$ cat config.mk
export PLATFORM = ihp-sg13g2
export DESIGN_NAME = tsp_run_ctrl
export DESIGN_NICKNAME = d
export VERILOG_FILES = /design/src/rtl/tsp_run_ctrl.sv
export SDC_FILE = /design/constraint.sdc
export NUM_CORES = 1
export LEC_CHECK = 0
export ABC_AREA = 1
export ABC_CLOCK_PERIOD_IN_PS = 4400
export BUFFER_PORTS_ARGS = -buffer_cell sg13g2_buf_2
export CAP_MARGIN = 20
export CORE_ASPECT_RATIO = 0.8
export CORE_UTILIZATION = 32
export CTS_BUF_LIST = sg13g2_buf_4 sg13g2_buf_8
export DETAILED_ROUTE_END_ITERATION = 10
export GPL_TIMING_DRIVEN = 0
export SLEW_MARGIN = 20
export SYNTH_ARGS = -nofsm -noshare
export SYNTH_HDL_FRONTEND = slang
export SYNTH_SLANG_ARGS = --single-unit
$ cat constraint.sdc
create_clock -name clk -period 4.4 [get_ports clk]
set_clock_uncertainty 0.1 [all_clocks]
set_input_delay 0.88 -clock clk [delete_from_list [all_inputs] [get_ports clk]]
set_output_delay 0.88 -clock clk [all_outputs]
set_load 0.02 [all_outputs]
$ cat src/rtl/tsp_run_ctrl.sv
// Run sequencer for the tsp solver: loads city coordinates, pulses the solver reset,
// then tracks the best tour length until stall, timeout or abort.
module tsp_run_ctrl #(
  parameter int N_CITY      = 64,
  parameter int ADDR_W      = 6,
  parameter int PERF_W      = 32,
  parameter int RST_CYCLES  = 4,
  parameter int STALL_LIMIT = 1048576,
  parameter int MAX_CYCLES  = 268435456
) (
  input  logic              clk,
  input  logic              rst,
  input  logic              start,
  input  logic              abort,
  input  logic              load_valid,
  output logic              load_ready,
  input  logic [7:0]        load_x,
  input  logic [7:0]        load_y,
  output logic              coord_we,
  output logic [ADDR_W-1:0] coord_addr,
  output logic [7:0]        coord_x,
  output logic [7:0]        coord_y,
  output logic              solver_rst,
  input  logic [PERF_W-1:0] performance,
  output logic [PERF_W-1:0] best_perf,
  output logic [15:0]       improve_cnt,
  output logic              busy,
  output logic              done,
  output logic [1:0]        done_reason,
  output logic [2:0]        state
);

  localparam int STALL_W = $clog2(STALL_LIMIT + 1);
  localparam int CYC_W   = $clog2(MAX_CYCLES + 1);
  localparam int CLR_W   = $clog2(RST_CYCLES + 1);
  localparam logic [STALL_W-1:0] STALL_LAST = STALL_W'(STALL_LIMIT - 1);
  localparam logic [CYC_W-1:0]   CYC_LAST   = CYC_W'(MAX_CYCLES - 1);
  localparam logic [CLR_W-1:0]   CLR_LAST   = CLR_W'(RST_CYCLES - 1);
  localparam logic [ADDR_W-1:0]  ADDR_LAST  = ADDR_W'(N_CITY - 1);

  typedef enum logic [2:0] {
    S_IDLE  = 3'd0,
    S_LOAD  = 3'd1,
    S_CLEAR = 3'd2,
    S_RUN   = 3'd3,
    S_DONE  = 3'd4
  } state_t;

  state_t             st, st_nxt;
  logic [1:0]         reason_nxt;
  logic [ADDR_W-1:0]  addr_cnt;
  logic [CLR_W-1:0]   clr_cnt;
  logic [STALL_W-1:0] stall_cnt;
  logic [CYC_W-1:0]   cyc_cnt;
  logic               accept;
  logic               improve;
  logic               restart;

  assign state      = st;
  assign load_ready = (st == S_LOAD);
  assign accept     = load_valid & load_ready;
  assign improve    = (st == S_RUN) && (performance != '0) && (performance < best_perf);
  assign restart    = ((st == S_IDLE) || (st == S_DONE)) && start;

  always_comb begin
    st_nxt     = st;
    reason_nxt = done_reason;
    case (st)
      S_IDLE: if (start) begin
        st_nxt     = S_LOAD;
        reason_nxt = 2'd0;
      end
      S_LOAD: begin
        if (abort)                               st_nxt = S_IDLE;
        else if (accept && addr_cnt == ADDR_LAST) st_nxt = S_CLEAR;
      end
      S_CLEAR: begin
        if (abort) begin
          st_nxt     = S_DONE;
          reason_nxt = 2'd3;
        end else if (clr_cnt == CLR_LAST) begin
          st_nxt = S_RUN;
        end
      end
      S_RUN: begin
        // exit priority: abort, then timeout, then stall
        if (abort) begin
          st_nxt     = S_DONE;
          reason_nxt = 2'd3;
        end else if (cyc_cnt == CYC_LAST) begin
          st_nxt     = S_DONE;
          reason_nxt = 2'd2;
        end else if (!improve && stall_cnt == STALL_LAST) begin
          st_nxt     = S_DONE;
          reason_nxt = 2'd1;
        end
      end
      S_DONE: if (start) begin
        st_nxt     = S_LOAD;
        reason_nxt = 2'd0;
      end
      default: st_nxt = S_IDLE;
    endcase
  end

  always_ff @(posedge clk) begin
    if (!rst) begin
      st          <= S_IDLE;
      solver_rst  <= 1'b1;
      busy        <= 1'b0;
      done        <= 1'b0;
      done_reason <= 2'd0;
    end else begin
      st          <= st_nxt;
      solver_rst  <= (st_nxt == S_IDLE) || (st_nxt == S_LOAD) || (st_nxt == S_CLEAR);
      busy        <= (st_nxt == S_LOAD) || (st_nxt == S_CLEAR) || (st_nxt == S_RUN);
      done        <= (st_nxt == S_DONE);
      done_reason <= reason_nxt;
    end
  end

  always_ff @(posedge clk) begin
    if (!rst) begin
      coord_we    <= 1'b0;
      coord_addr  <= '0;
      coord_x     <= '0;
      coord_y     <= '0;
      addr_cnt    <= '0;
      clr_cnt     <= '0;
      stall_cnt   <= '0;
      cyc_cnt     <= '0;
      best_perf   <= '1;
      improve_cnt <= '0;
    end else begin
      coord_we <= accept;
      if (accept) begin
        coord_addr <= addr_cnt;
        coord_x    <= load_x;
        coord_y    <= load_y;
        addr_cnt   <= addr_cnt + 1'b1;
      end
      if (restart) begin
        addr_cnt    <= '0;
        improve_cnt <= '0;
      end
      clr_cnt <= (st == S_CLEAR) ? clr_cnt + 1'b1 : '0;
      if (st == S_CLEAR && st_nxt == S_RUN) begin
        best_perf <= '1;
        stall_cnt <= '0;
        cyc_cnt   <= '0;
      end
      if (st == S_RUN) begin
        cyc_cnt <= cyc_cnt + 1'b1;
        if (improve) begin
          best_perf <= performance;
          stall_cnt <= '0;
          if (improve_cnt != 16'hFFFF) improve_cnt <= improve_cnt + 16'd1;
        end else begin
          stall_cnt <= stall_cnt + 1'b1;
        end
      end
    end
  end

endmodule

==> impl_metrics.csv, run 1 <==
group,metric,value,unit
floorplanning,start_util,0.325,
global_routing,gr-usage-metal2,0.161,
routing,wire_per_inst,22.9,um
placed_design,gp_congestion,0.459,
global_routing,grt-ovfl-total,0,
routing,wl_metal3,14.3,mm
routing,drc,0,
hold_path,hp-start,"clr_cnt[0]",
floorplanning,io_pins,133,
pwr,pwr-share-comb,0.036,
timing,period_minus_slack,2880,ps
floorplanning,tap_cells,0,
floorplanning,die_x,265,um
finish,diodes,0,
synthesis,synth_area,13600,um2
clocking,clock_latency,300,ps
clocking,cts_sinks,137,
critical_path,path_max_fanout,8,
synthesis,synthDistinctLibCells,30,
synthesis,ys_seq_area_frac,0.495,
placed_design,io_buffers,131,
finish,final_layout_size_suffix_gt1_frac,0.168,
clocking,cts_setup_buffers,0,
routing,via_count,7155,
routing,routed_wl,30.6,mm
timing,fin_crit_sh,0.654,
global_routing,antenna_found_initial,0,
floorplanning,die_area,58100,um2
critical_path,crit_path_start_kind,"primary input",
floorplanning,rows,48,
critical_path,r2r_slack,1540,ps
critical_path,crit_arrival,2950,ps
clocking,clk_pin_slew,30,ps
pwr,p_int,2510,uW
run_status,failed_checks,"max-fanout violations",
timing,finalSetupViolations,0,
floorplanning,die_h,219,um
pwr,totalPowerFinal,3010,uW
routing,postRouteAntennaNets,0,
synthesis,dominantRegCellSynth,"dfrbpq_1",
critical_path,cp_data_required_time,4480,ps
timing,worst-slew-pin-transition,337,ps
synthesis,ys_ff_latch,137,
global_routing,top_usage_layer,"Metal2",
pwr,power.switching,493,uW
global_routing,grt_max_degree,17,
routing,wl_metal4,667,um
routing,vias_per_cell,5.35,
finish,final_common_cell,"inv_1",
timing,slew_violations,0,
critical_path,slowest_delay,200,ps
clocking,numCtsBuffers,49,
clocking,ctsHoldBuffers,0,
pwr,p_seq_frac,0.553,
timing,rsz0062_at_grt,"false",
synthesis,ys_warn_count,1,
finish,finalInstanceArea,17300,um2
timing,max_freq,0.348,GHz
finish,nets,1383,
hold_path,hold_path.class,"flop to flop",
clocking,cts-resized-gates,0,
timing,fin_setup_tns,0,ps
routing,drt-metal2-wl,15.7,mm
clocking,htreeDepth,5,
timing,drv_fanout,1,
synthesis,synth.avg_cell_area,14.0,um2
pwr,switching_share,0.164,
run,cap_viol_max_count,0,
timing,max-slew-margin-rel,0.866,
global_routing,grt_use_metal4,0.000147,
global_routing,use_metal3,0.121,
pwr,power_density,174,nW/um2
pwr,p_clk_frac,0.411,
clocking,cts_buffer_depth,3,
run_status,status,"finished, violations left",
routing,firstDrtPassIters,5,
clocking,clock-root-buffer,"buf_8",
global_routing,grt_pass1_vias,7213,
finish,area_delta_synth_final,27.2,%
floorplanning,fp.coreArea,41700,um2
critical_path,worst_path_max_delay_cell,"buf_1",
critical_path,crit_type,"primary input to flop",
pwr,irDropWorstVdd,3.79,mV
pwr,power_leakage,1.59,uW
critical_path,r2r_start,"cyc_cnt[0]",
critical_path,crit_start,"performance[0]",
global_routing,grt_usage,0.0696,
timing,hold_viol_final,0,
clocking,cts_tree,"built",
synthesis,syn_inst,969,
critical_path,crit_path_end_kind,"flop",
placed_design,postPlaceCellArea,16100,um2
critical_path,cpMostUsedCell,"nand2_1",
finish,layout_common_cells,"156 x inv_1, 139 x nand2_1, 137 x dfrbpq_1, 137 x tiehi, 131 x buf_2",
routing,drt_iter0_drc,395,
global_routing,grt_pass1_wl,47.4,mm
placed_design,hpwlAfterDp,24.4,mm
==> cell families after synthesis <==
logic type | share of synthesized area
compound gates | 0.146
xor+xnor | 0.00321
buf+inv | 0.0908
flops | 0.495
other cells | 0.000535
simple gates | 0.265
==> per-layer routing <==
layer / part of all wire / vias up
Metal5: 0 / -
Metal4: 0.022 / 0
Metal3: 0.47 / 118
Metal2: 0.51 / 3155
Metal1: - / 3882
==> per-stage QoR <==
stage	setup WS, ps	hold WS (ps)	std cells	util
floorplan	2000	145	1105	-
global placement	1420	158	1236	0.377
detailed placement	1240	159	1279	0.385
CTS	1550	167	1337	0.414
global route	1190	194	1337	0.414
finish	1520	167	1337	0.414
==> critical path, delay by kind of cell <==
family / cells / cell delay, ps
buffers and inverters: 7 / 960
AO/OA/AOI/OAI: 3 / 230
AND/OR/NAND/NOR: 15 / 900
==> cell usage after synthesis (4+ instances only) <==
cell type / number / area (um2)
nand4_1: 9 / 98.0
nand2_2: 15 / 163
nor3_1: 21 / 191
a21oi_1: 98 / 889
nor2b_1: 7 / 63.5
nand2_1: 139 / 1010
o21ai_1: 77 / 699
or2_2: 4 / 43.5
buf_1: 45 / 327
nor2_2: 10 / 109
nand3_1: 82 / 744
nand2b_1: 36 / 327
a22oi_1: 27 / 293
nand3b_1: 8 / 102
inv_2: 4 / 29.0
nor2_1: 66 / 479
nor4_1: 10 / 109
dfrbpq_1: 137 / 6710
nor3_2: 5 / 81.6
inv_1: 147 / 800
a221oi_1: 5 / 72.6
==> sequential cells by signal (all words and copies together), names as in the netlist, 2 cells and up <==
name / cells
addr_cnt: 6
best_perf: 32
coord_addr: 6
done_reason: 2
improve_cnt: 16
coord_y: 8
cyc_cnt: 29
clr_cnt: 3
coord_x: 8
stall_cnt: 21
state: 2
==> layout make-up <==
cell class	count	area [um2]
timing repair buffer	174	1500
sequential	137	6710
fill	2692	24500
tie	137	994
clock buffer	49	1160
buffer	49	403
multi-input combinational	631	5620
clock inverter	9	49.0
inverter	151	829
==> final timing paths <==
path | to | cells after the start
worst min-delay path | clr_cnt[0] | 1
worst max-delay path | best_perf[27] | 25
worst min register to register | clr_cnt[0] | 1
worst max register to register | busy | 16
==> power groups by stage <==
stage	clock, uW	sequential (uW)	combinational, uW
after floorplan	0	1680	46.0
after global placement	0	1680	102
after detailed placement	0	1680	107
after CTS	1250	1660	108
after global routing	1320	1660	122
final	1240	1660	108
Note: power is estimated with default switching activity, not from simulation.
==> inputs of run 2 (changes only) <==
ABC_CLOCK_PERIOD_IN_PS = 3000   (was 4400)
clock period = 3 ns   (was 4.4 ns; I/O delays follow)
==> impl_metrics.csv, run 2 (same netlist as run 1, synthesis figures left out) <==
group,metric,value,unit
floorplanning,die_area,58100,um2
global_routing,grt_pass1_wl,47.4,mm
run_status,status,"finished, violations left",
timing,rsz0062_at_grt,"false",
clocking,clock_latency,300,ps
pwr,p_seq_frac,0.553,
global_routing,antenna_found_initial,0,
pwr,p_clk_frac,0.411,
hold_path,hold_path.class,"flop to flop",
finish,area_delta_synth_final,27.5,%
hold_path,min_path_cells,1,
finish,final_common_cell,"inv_1",
clocking,cts_sinks,137,
timing,setup_ws,325,ps
run,cap_viol_max_count,0,
timing,hold_ws,167,ps
clocking,cts_buffer_depth,3,
routing,drc,0,
pwr,switching_share,0.164,
pwr,p_int,3690,uW
global_routing,grt_usage,0.0696,
finish,nets,1387,
routing,routed_wl,30.6,mm
timing,period_minus_slack,2680,ps
timing,slew_violations,0,
pwr,pwr-share-comb,0.036,
global_routing,grt_pass1_vias,7213,
finish,layout_common_cells,"156 x inv_1, 139 x nand2_1, 137 x dfrbpq_1, 137 x tiehi, 131 x buf_2",
timing,fin_setup_tns,0,ps
critical_path,cp_data_required_time,3070,ps
clocking,cts-resized-gates,0,
floorplanning,start_util,0.325,
finish,final_layout_size_suffix_gt1_frac,0.168,
timing,worst-slew-pin-transition,289,ps
routing,vias_per_cell,5.35,
critical_path,path_max_fanout,5,
critical_path,crit_path_end_kind,"flop",
placed_design,io_buffers,131,
hold_path,hold_path_end,"clr_cnt[0]",
run_status,failed_checks,"max-fanout violations",
floorplanning,tap_cells,0,
timing,drv_fanout,1,
clocking,cts_tree,"built",
global_routing,grt-ovfl-total,0,
pwr,power_density,255,nW/um2
critical_path,crit_type,"flop to flop",
floorplanning,io_pins,133,
timing,finalSetupViolations,0,
pwr,totalPowerFinal,4410,uW
critical_path,reg2reg_depth,19,
finish,diodes,0,
critical_path,crit_arrival,2740,ps
floorplanning,die_h,219,um
routing,wire_per_inst,22.8,um
hold_path,hp-start,"clr_cnt[0]",
finish,utilization,0.415,
critical_path,path_buf_inv,3,
critical_path,worst_path_max_delay_cell,"nand4_1",
critical_path,critPathTopFamily,"simple AND/OR/NAND/NOR gates",
clocking,clock-root-buffer,"buf_8",
critical_path,r2r_end,"done_reason[1]",
timing,hold_viol_final,0,
timing,max_freq,0.374,GHz
finish,largest_reg_flops,32,
routing,drt_iter0_drc,350,
routing,firstDrtPassIters,5,
pwr,irDropWorstVdd,5.52,mV
critical_path,crit_path_start_kind,"flop",
finish,top_register,"best_perf",
critical_path,r2r_slack,320,ps
critical_path,r2r_start,"cyc_cnt[0]",
routing,via_count,7172,
critical_path,path_depth,19,
clocking,numCtsBuffers,49,
floorplanning,rows,48,
placed_design,gp_congestion,0.459,
critical_path,crit_chain,"nand2_2 > nor3_2 > nand4_1 > buf_4 > nor3_2 > nand4_1 > nor3_2 > nand4_1 > buf_4 > nor3_2 > nand4_1 > nor3_2 > nand4_1 > buf_1 > nand2_1 > nand2_2 > nand2_2 > nand2_1 > a21oi_1",
routing,postRouteAntennaNets,0,
timing,max-slew-margin-rel,0.885,
global_routing,grt_max_degree,17,
finish,top_regs,"best_perf (32), cyc_cnt (29), stall_cnt (21)",
clocking,htreeDepth,5,
floorplanning,fp.coreArea,41700,um2
clocking,clk_pin_slew,20,ps
placed_design,dp_slack,116,ps
pwr,power.switching,723,uW
floorplanning,die_x,265,um
pwr,power_leakage,1.59,uW
timing,fin_crit_sh,0.892,
placed_design,hpwlAfterDp,24.4,mm
critical_path,slowest_delay,250,ps
## run 2: changes by cell type in the layout (fill, tap and decap cells not counted), sizes merged
cell	delta
buf	+4
## run 2: power groups by stage
stage / combinational [uW] / sequential [uW] / clock [uW]
floorplan: 67.4 / 2470 / 0
global placement: 150 / 2460 / 0
detailed placement: 157 / 2460 / 0
CTS: 158 / 2440 / 1840
global route: 179 / 2440 / 1930
finish: 159 / 2440 / 1810
## run 2: worst max path at each step
stage                        start        endpoint
global route            cyc_cnt[0]  done_reason[0]
floorplan               cyc_cnt[0]     cyc_cnt[27]
CTS                     cyc_cnt[0]            busy
finish                  cyc_cnt[0]  done_reason[1]
global placement    performance[1]   stall_cnt[14]
detailed placement  performance[0]   best_perf[23]
## run 2: area by class of cell
class / count / area [um2]
inverters: 151 / 829
fillers: 2693 / 24400
multi-input cells: 631 / 5620
repair buffers: 178 / 1540
clock inverters: 9 / 49.0
flip-flops and latches: 137 / 6710
tie cells: 137 / 994
clock buffers: 49 / 1160
plain buffers: 49 / 403
## run 2: stage by stage
stage / std cells / instance area, um2
6_report: 1341 / 17300
5_1_grt: 1341 / 17300
4_1_cts: 1337 / 17300
3_5_place_dp: 1279 / 16100
3_3_place_gp: 1236 / 15700
2_1_floorplan: 1105 / 14600
## run 2: timing repair
item,in CTS,in global routing
hold buffers,0,0
endpoints found under the setup margin,0,10
setup buffers,0,4
## run 2: metal layers
layer	track usage	wire, um
Metal2	0.161	15600
Metal3	0.121	14300
Metal4	0.000147	695
Metal5	0	35
## run 2: worst reg2reg max path: cells and delay by family, from the launching register on
family | cells | stage delay [ps]
AND/OR/NAND/NOR | 15 | 1790
buffers and inverters | 3 | 360
flip-flops | 1 | 220
AO/OA/AOI/OAI | 1 | 80
==> inputs of run 3 (changes only) <==
CTS_BUF_LIST = not set   (was sg13g2_buf_4 sg13g2_buf_8)
==> impl_metrics.csv, run 3 (same netlist as run 1, synthesis figures left out) <==
group,metric,value,unit
clocking,cts_sinks,137,
clocking,clock_latency,370,ps
floorplanning,rows,48,
clocking,numCtsBuffers,49,
clocking,clk_pin_slew,20,ps
routing,wl_metal4,729,um
finish,fillCellCount,2655,
critical_path,crit_path_start_kind,"flop",
critical_path,cp_data_required_time,3130,ps
finish,nets,1387,
floorplanning,io_pins,133,
placed_design,io_buffers,131,
critical_path,crit_type,"flop to flop",
pwr,p_seq_frac,0.501,
hold_path,min_path_cells,1,
pwr,p_clk_frac,0.466,
routing,wl_metal3,14.4,mm
floorplanning,die_area,58100,um2
routing,firstDrtPassIters,5,
finish,layout_common_cells,"156 x inv_1, 139 x nand2_1, 137 x dfrbpq_1, 137 x tiehi, 131 x buf_2",
pwr,pwr-share-comb,0.033,
critical_path,crit_arrival,2820,ps
timing,finalSetupViolations,0,
routing,postRouteAntennaNets,0,
global_routing,grt_max_degree,17,
finish,largest_reg_flops,32,
timing,fin_setup_tns,0,ps
routing,drc,0,
routing,routed_wl,30.7,mm
timing,fin_crit_sh,0.895,
timing,rsz0062_at_grt,"false",
floorplanning,fp.coreArea,41700,um2
global_routing,grt_pass1_wl,47.4,mm
pwr,p_int,4070,uW
floorplanning,start_util,0.325,
timing,drv_fanout,1,
finish,diodes,0,
placed_design,gp_congestion,0.459,
pwr,switching_share,0.163,
finish,final_layout_size_suffix_gt1_frac,0.168,
global_routing,antenna_found_initial,0,
pwr,irDropWorstVdd,9.34,mV
timing,slew_violations,0,
global_routing,grt-ovfl-total,0,
clocking,cts_buffer_depth,3,
pwr,power_leakage,1.58,uW
routing,wire_per_inst,22.9,um
clocking,cts-resized-gates,0,
global_routing,grt_pass1_vias,7228,
timing,hold_viol_final,0,
routing,drt-metal2-wl,15.6,mm
pwr,power.switching,792,uW
timing,setup_ws,314,ps
pwr,power_density,276,nW/um2
critical_path,crit_path_end_kind,"flop",
clocking,cts_tree,"built",
run,cap_viol_max_count,0,
hold_path,hold_path.class,"flop to flop",
timing,period_minus_slack,2690,ps
floorplanning,die_x,265,um
routing,via_count,7187,
pwr,totalPowerFinal,4860,uW
timing,worst-slew-pin-transition,302,ps
floorplanning,tap_cells,0,
run_status,failed_checks,"max-fanout violations",
clocking,htreeDepth,5,
finish,top_regs,"best_perf (32), cyc_cnt (29), stall_cnt (21)",
routing,vias_per_cell,5.36,
critical_path,reg2reg_depth,19,
timing,max-slew-margin-rel,0.879,
global_routing,grt_usage,0.0695,
finish,final_common_cell,"inv_1",
critical_path,path_max_fanout,5,
routing,drt_iter0_drc,356,
placed_design,hpwlAfterDp,24.4,mm
timing,max_freq,0.372,GHz
clocking,clock-root-buffer,"buf_8",
finish,area_delta_synth_final,30.1,%
finish,top_register,"best_perf",
placed_design,dp_slack,116,ps
run_status,status,"finished, violations left",
floorplanning,die_h,219,um
run 3: changes by cell type in the layout (fill, tap and decap cells not counted):
cell    previous run  this run
buf_16             0        16
buf_8             51        35
run 3: worst paths after layout:
| check | from | end | slack, ps |
|---|---|---|---|
| min reg2reg | clr_cnt[0] | clr_cnt[0] | 170 |
| max reg2reg | cyc_cnt[0] | done_reason[1] | 310 |
| max | cyc_cnt[0] | done_reason[1] | 310 |
| min | clr_cnt[0] | clr_cnt[0] | 170 |
run 3: power groups by stage:
| stage | Sequential (uW) | Combinational (uW) | Clock (uW) |
|---|---|---|---|
| 2_1_floorplan | 2470 | 67.4 | 0 |
| 3_3_place_gp | 2460 | 150 | 0 |
| 3_5_place_dp | 2460 | 157 | 0 |
| 4_1_cts | 2440 | 158 | 2290 |
| 5_1_grt | 2440 | 179 | 2390 |
| 6_report | 2440 | 158 | 2270 |
run 3: cell type report:
| class | instances | area, um2 | share of cell area |
|---|---|---|---|
| clock inverter | 9 | 49.0 | 0.00278 |
| timing repair buffer | 178 | 1540 | 0.0871 |
| multi-input combinational | 631 | 5620 | 0.318 |
| tie | 137 | 994 | 0.0564 |
| sequential | 137 | 6710 | 0.380 |
| inverter | 151 | 829 | 0.0470 |
| clock buffer | 49 | 1500 | 0.0853 |
| buffer | 49 | 403 | 0.0228 |
run 3: what timing repair did:
action / 4_1_cts / 5_1_grt
setup buffers: 0 / 4
hold buffers: 0 / 0
setup endpoints to repair: 0 / 10
run 3: worst max-delay path: stages, from the launching register on:
cell and delay (ps):
dfrbpq_1 210, nand2_2 90, nor3_2 100, nand4_1 120, buf_4 120, nor3_2 90
nand4_1 230, nor3_2 140, nand4_1 140, buf_4 120, nor3_2 80, nand4_1 260
nor3_2 130, nand4_1 190, buf_1 120, nand2_1 40, nand2_2 70, nand2_2 50
nand2_1 70, a21oi_1 80
run 3: per-layer routing:
| layer | up-vias | track usage | share of wire |
|---|---|---|---|
| Metal1 | 3886 | - | - |
| Metal2 | 3159 | 0.160 | 0.51 |
| Metal3 | 138 | 0.121 | 0.47 |
| Metal4 | 4 | 0.000147 | 0.024 |
| Metal5 | - | 0 | 0.00068 |
run 3: metrics by stage:
stage / utilization / cell area [um2] / cells / hold WS (ps)
after floorplan: - / 14600 / 1105 / 145
after global placement: 0.377 / 15700 / 1236 / 158
after detailed placement: 0.385 / 16100 / 1279 / 159
after CTS: 0.422 / 17600 / 1337 / 167
after global routing: 0.423 / 17600 / 1341 / 194
final: 0.423 / 17600 / 1341 / 166
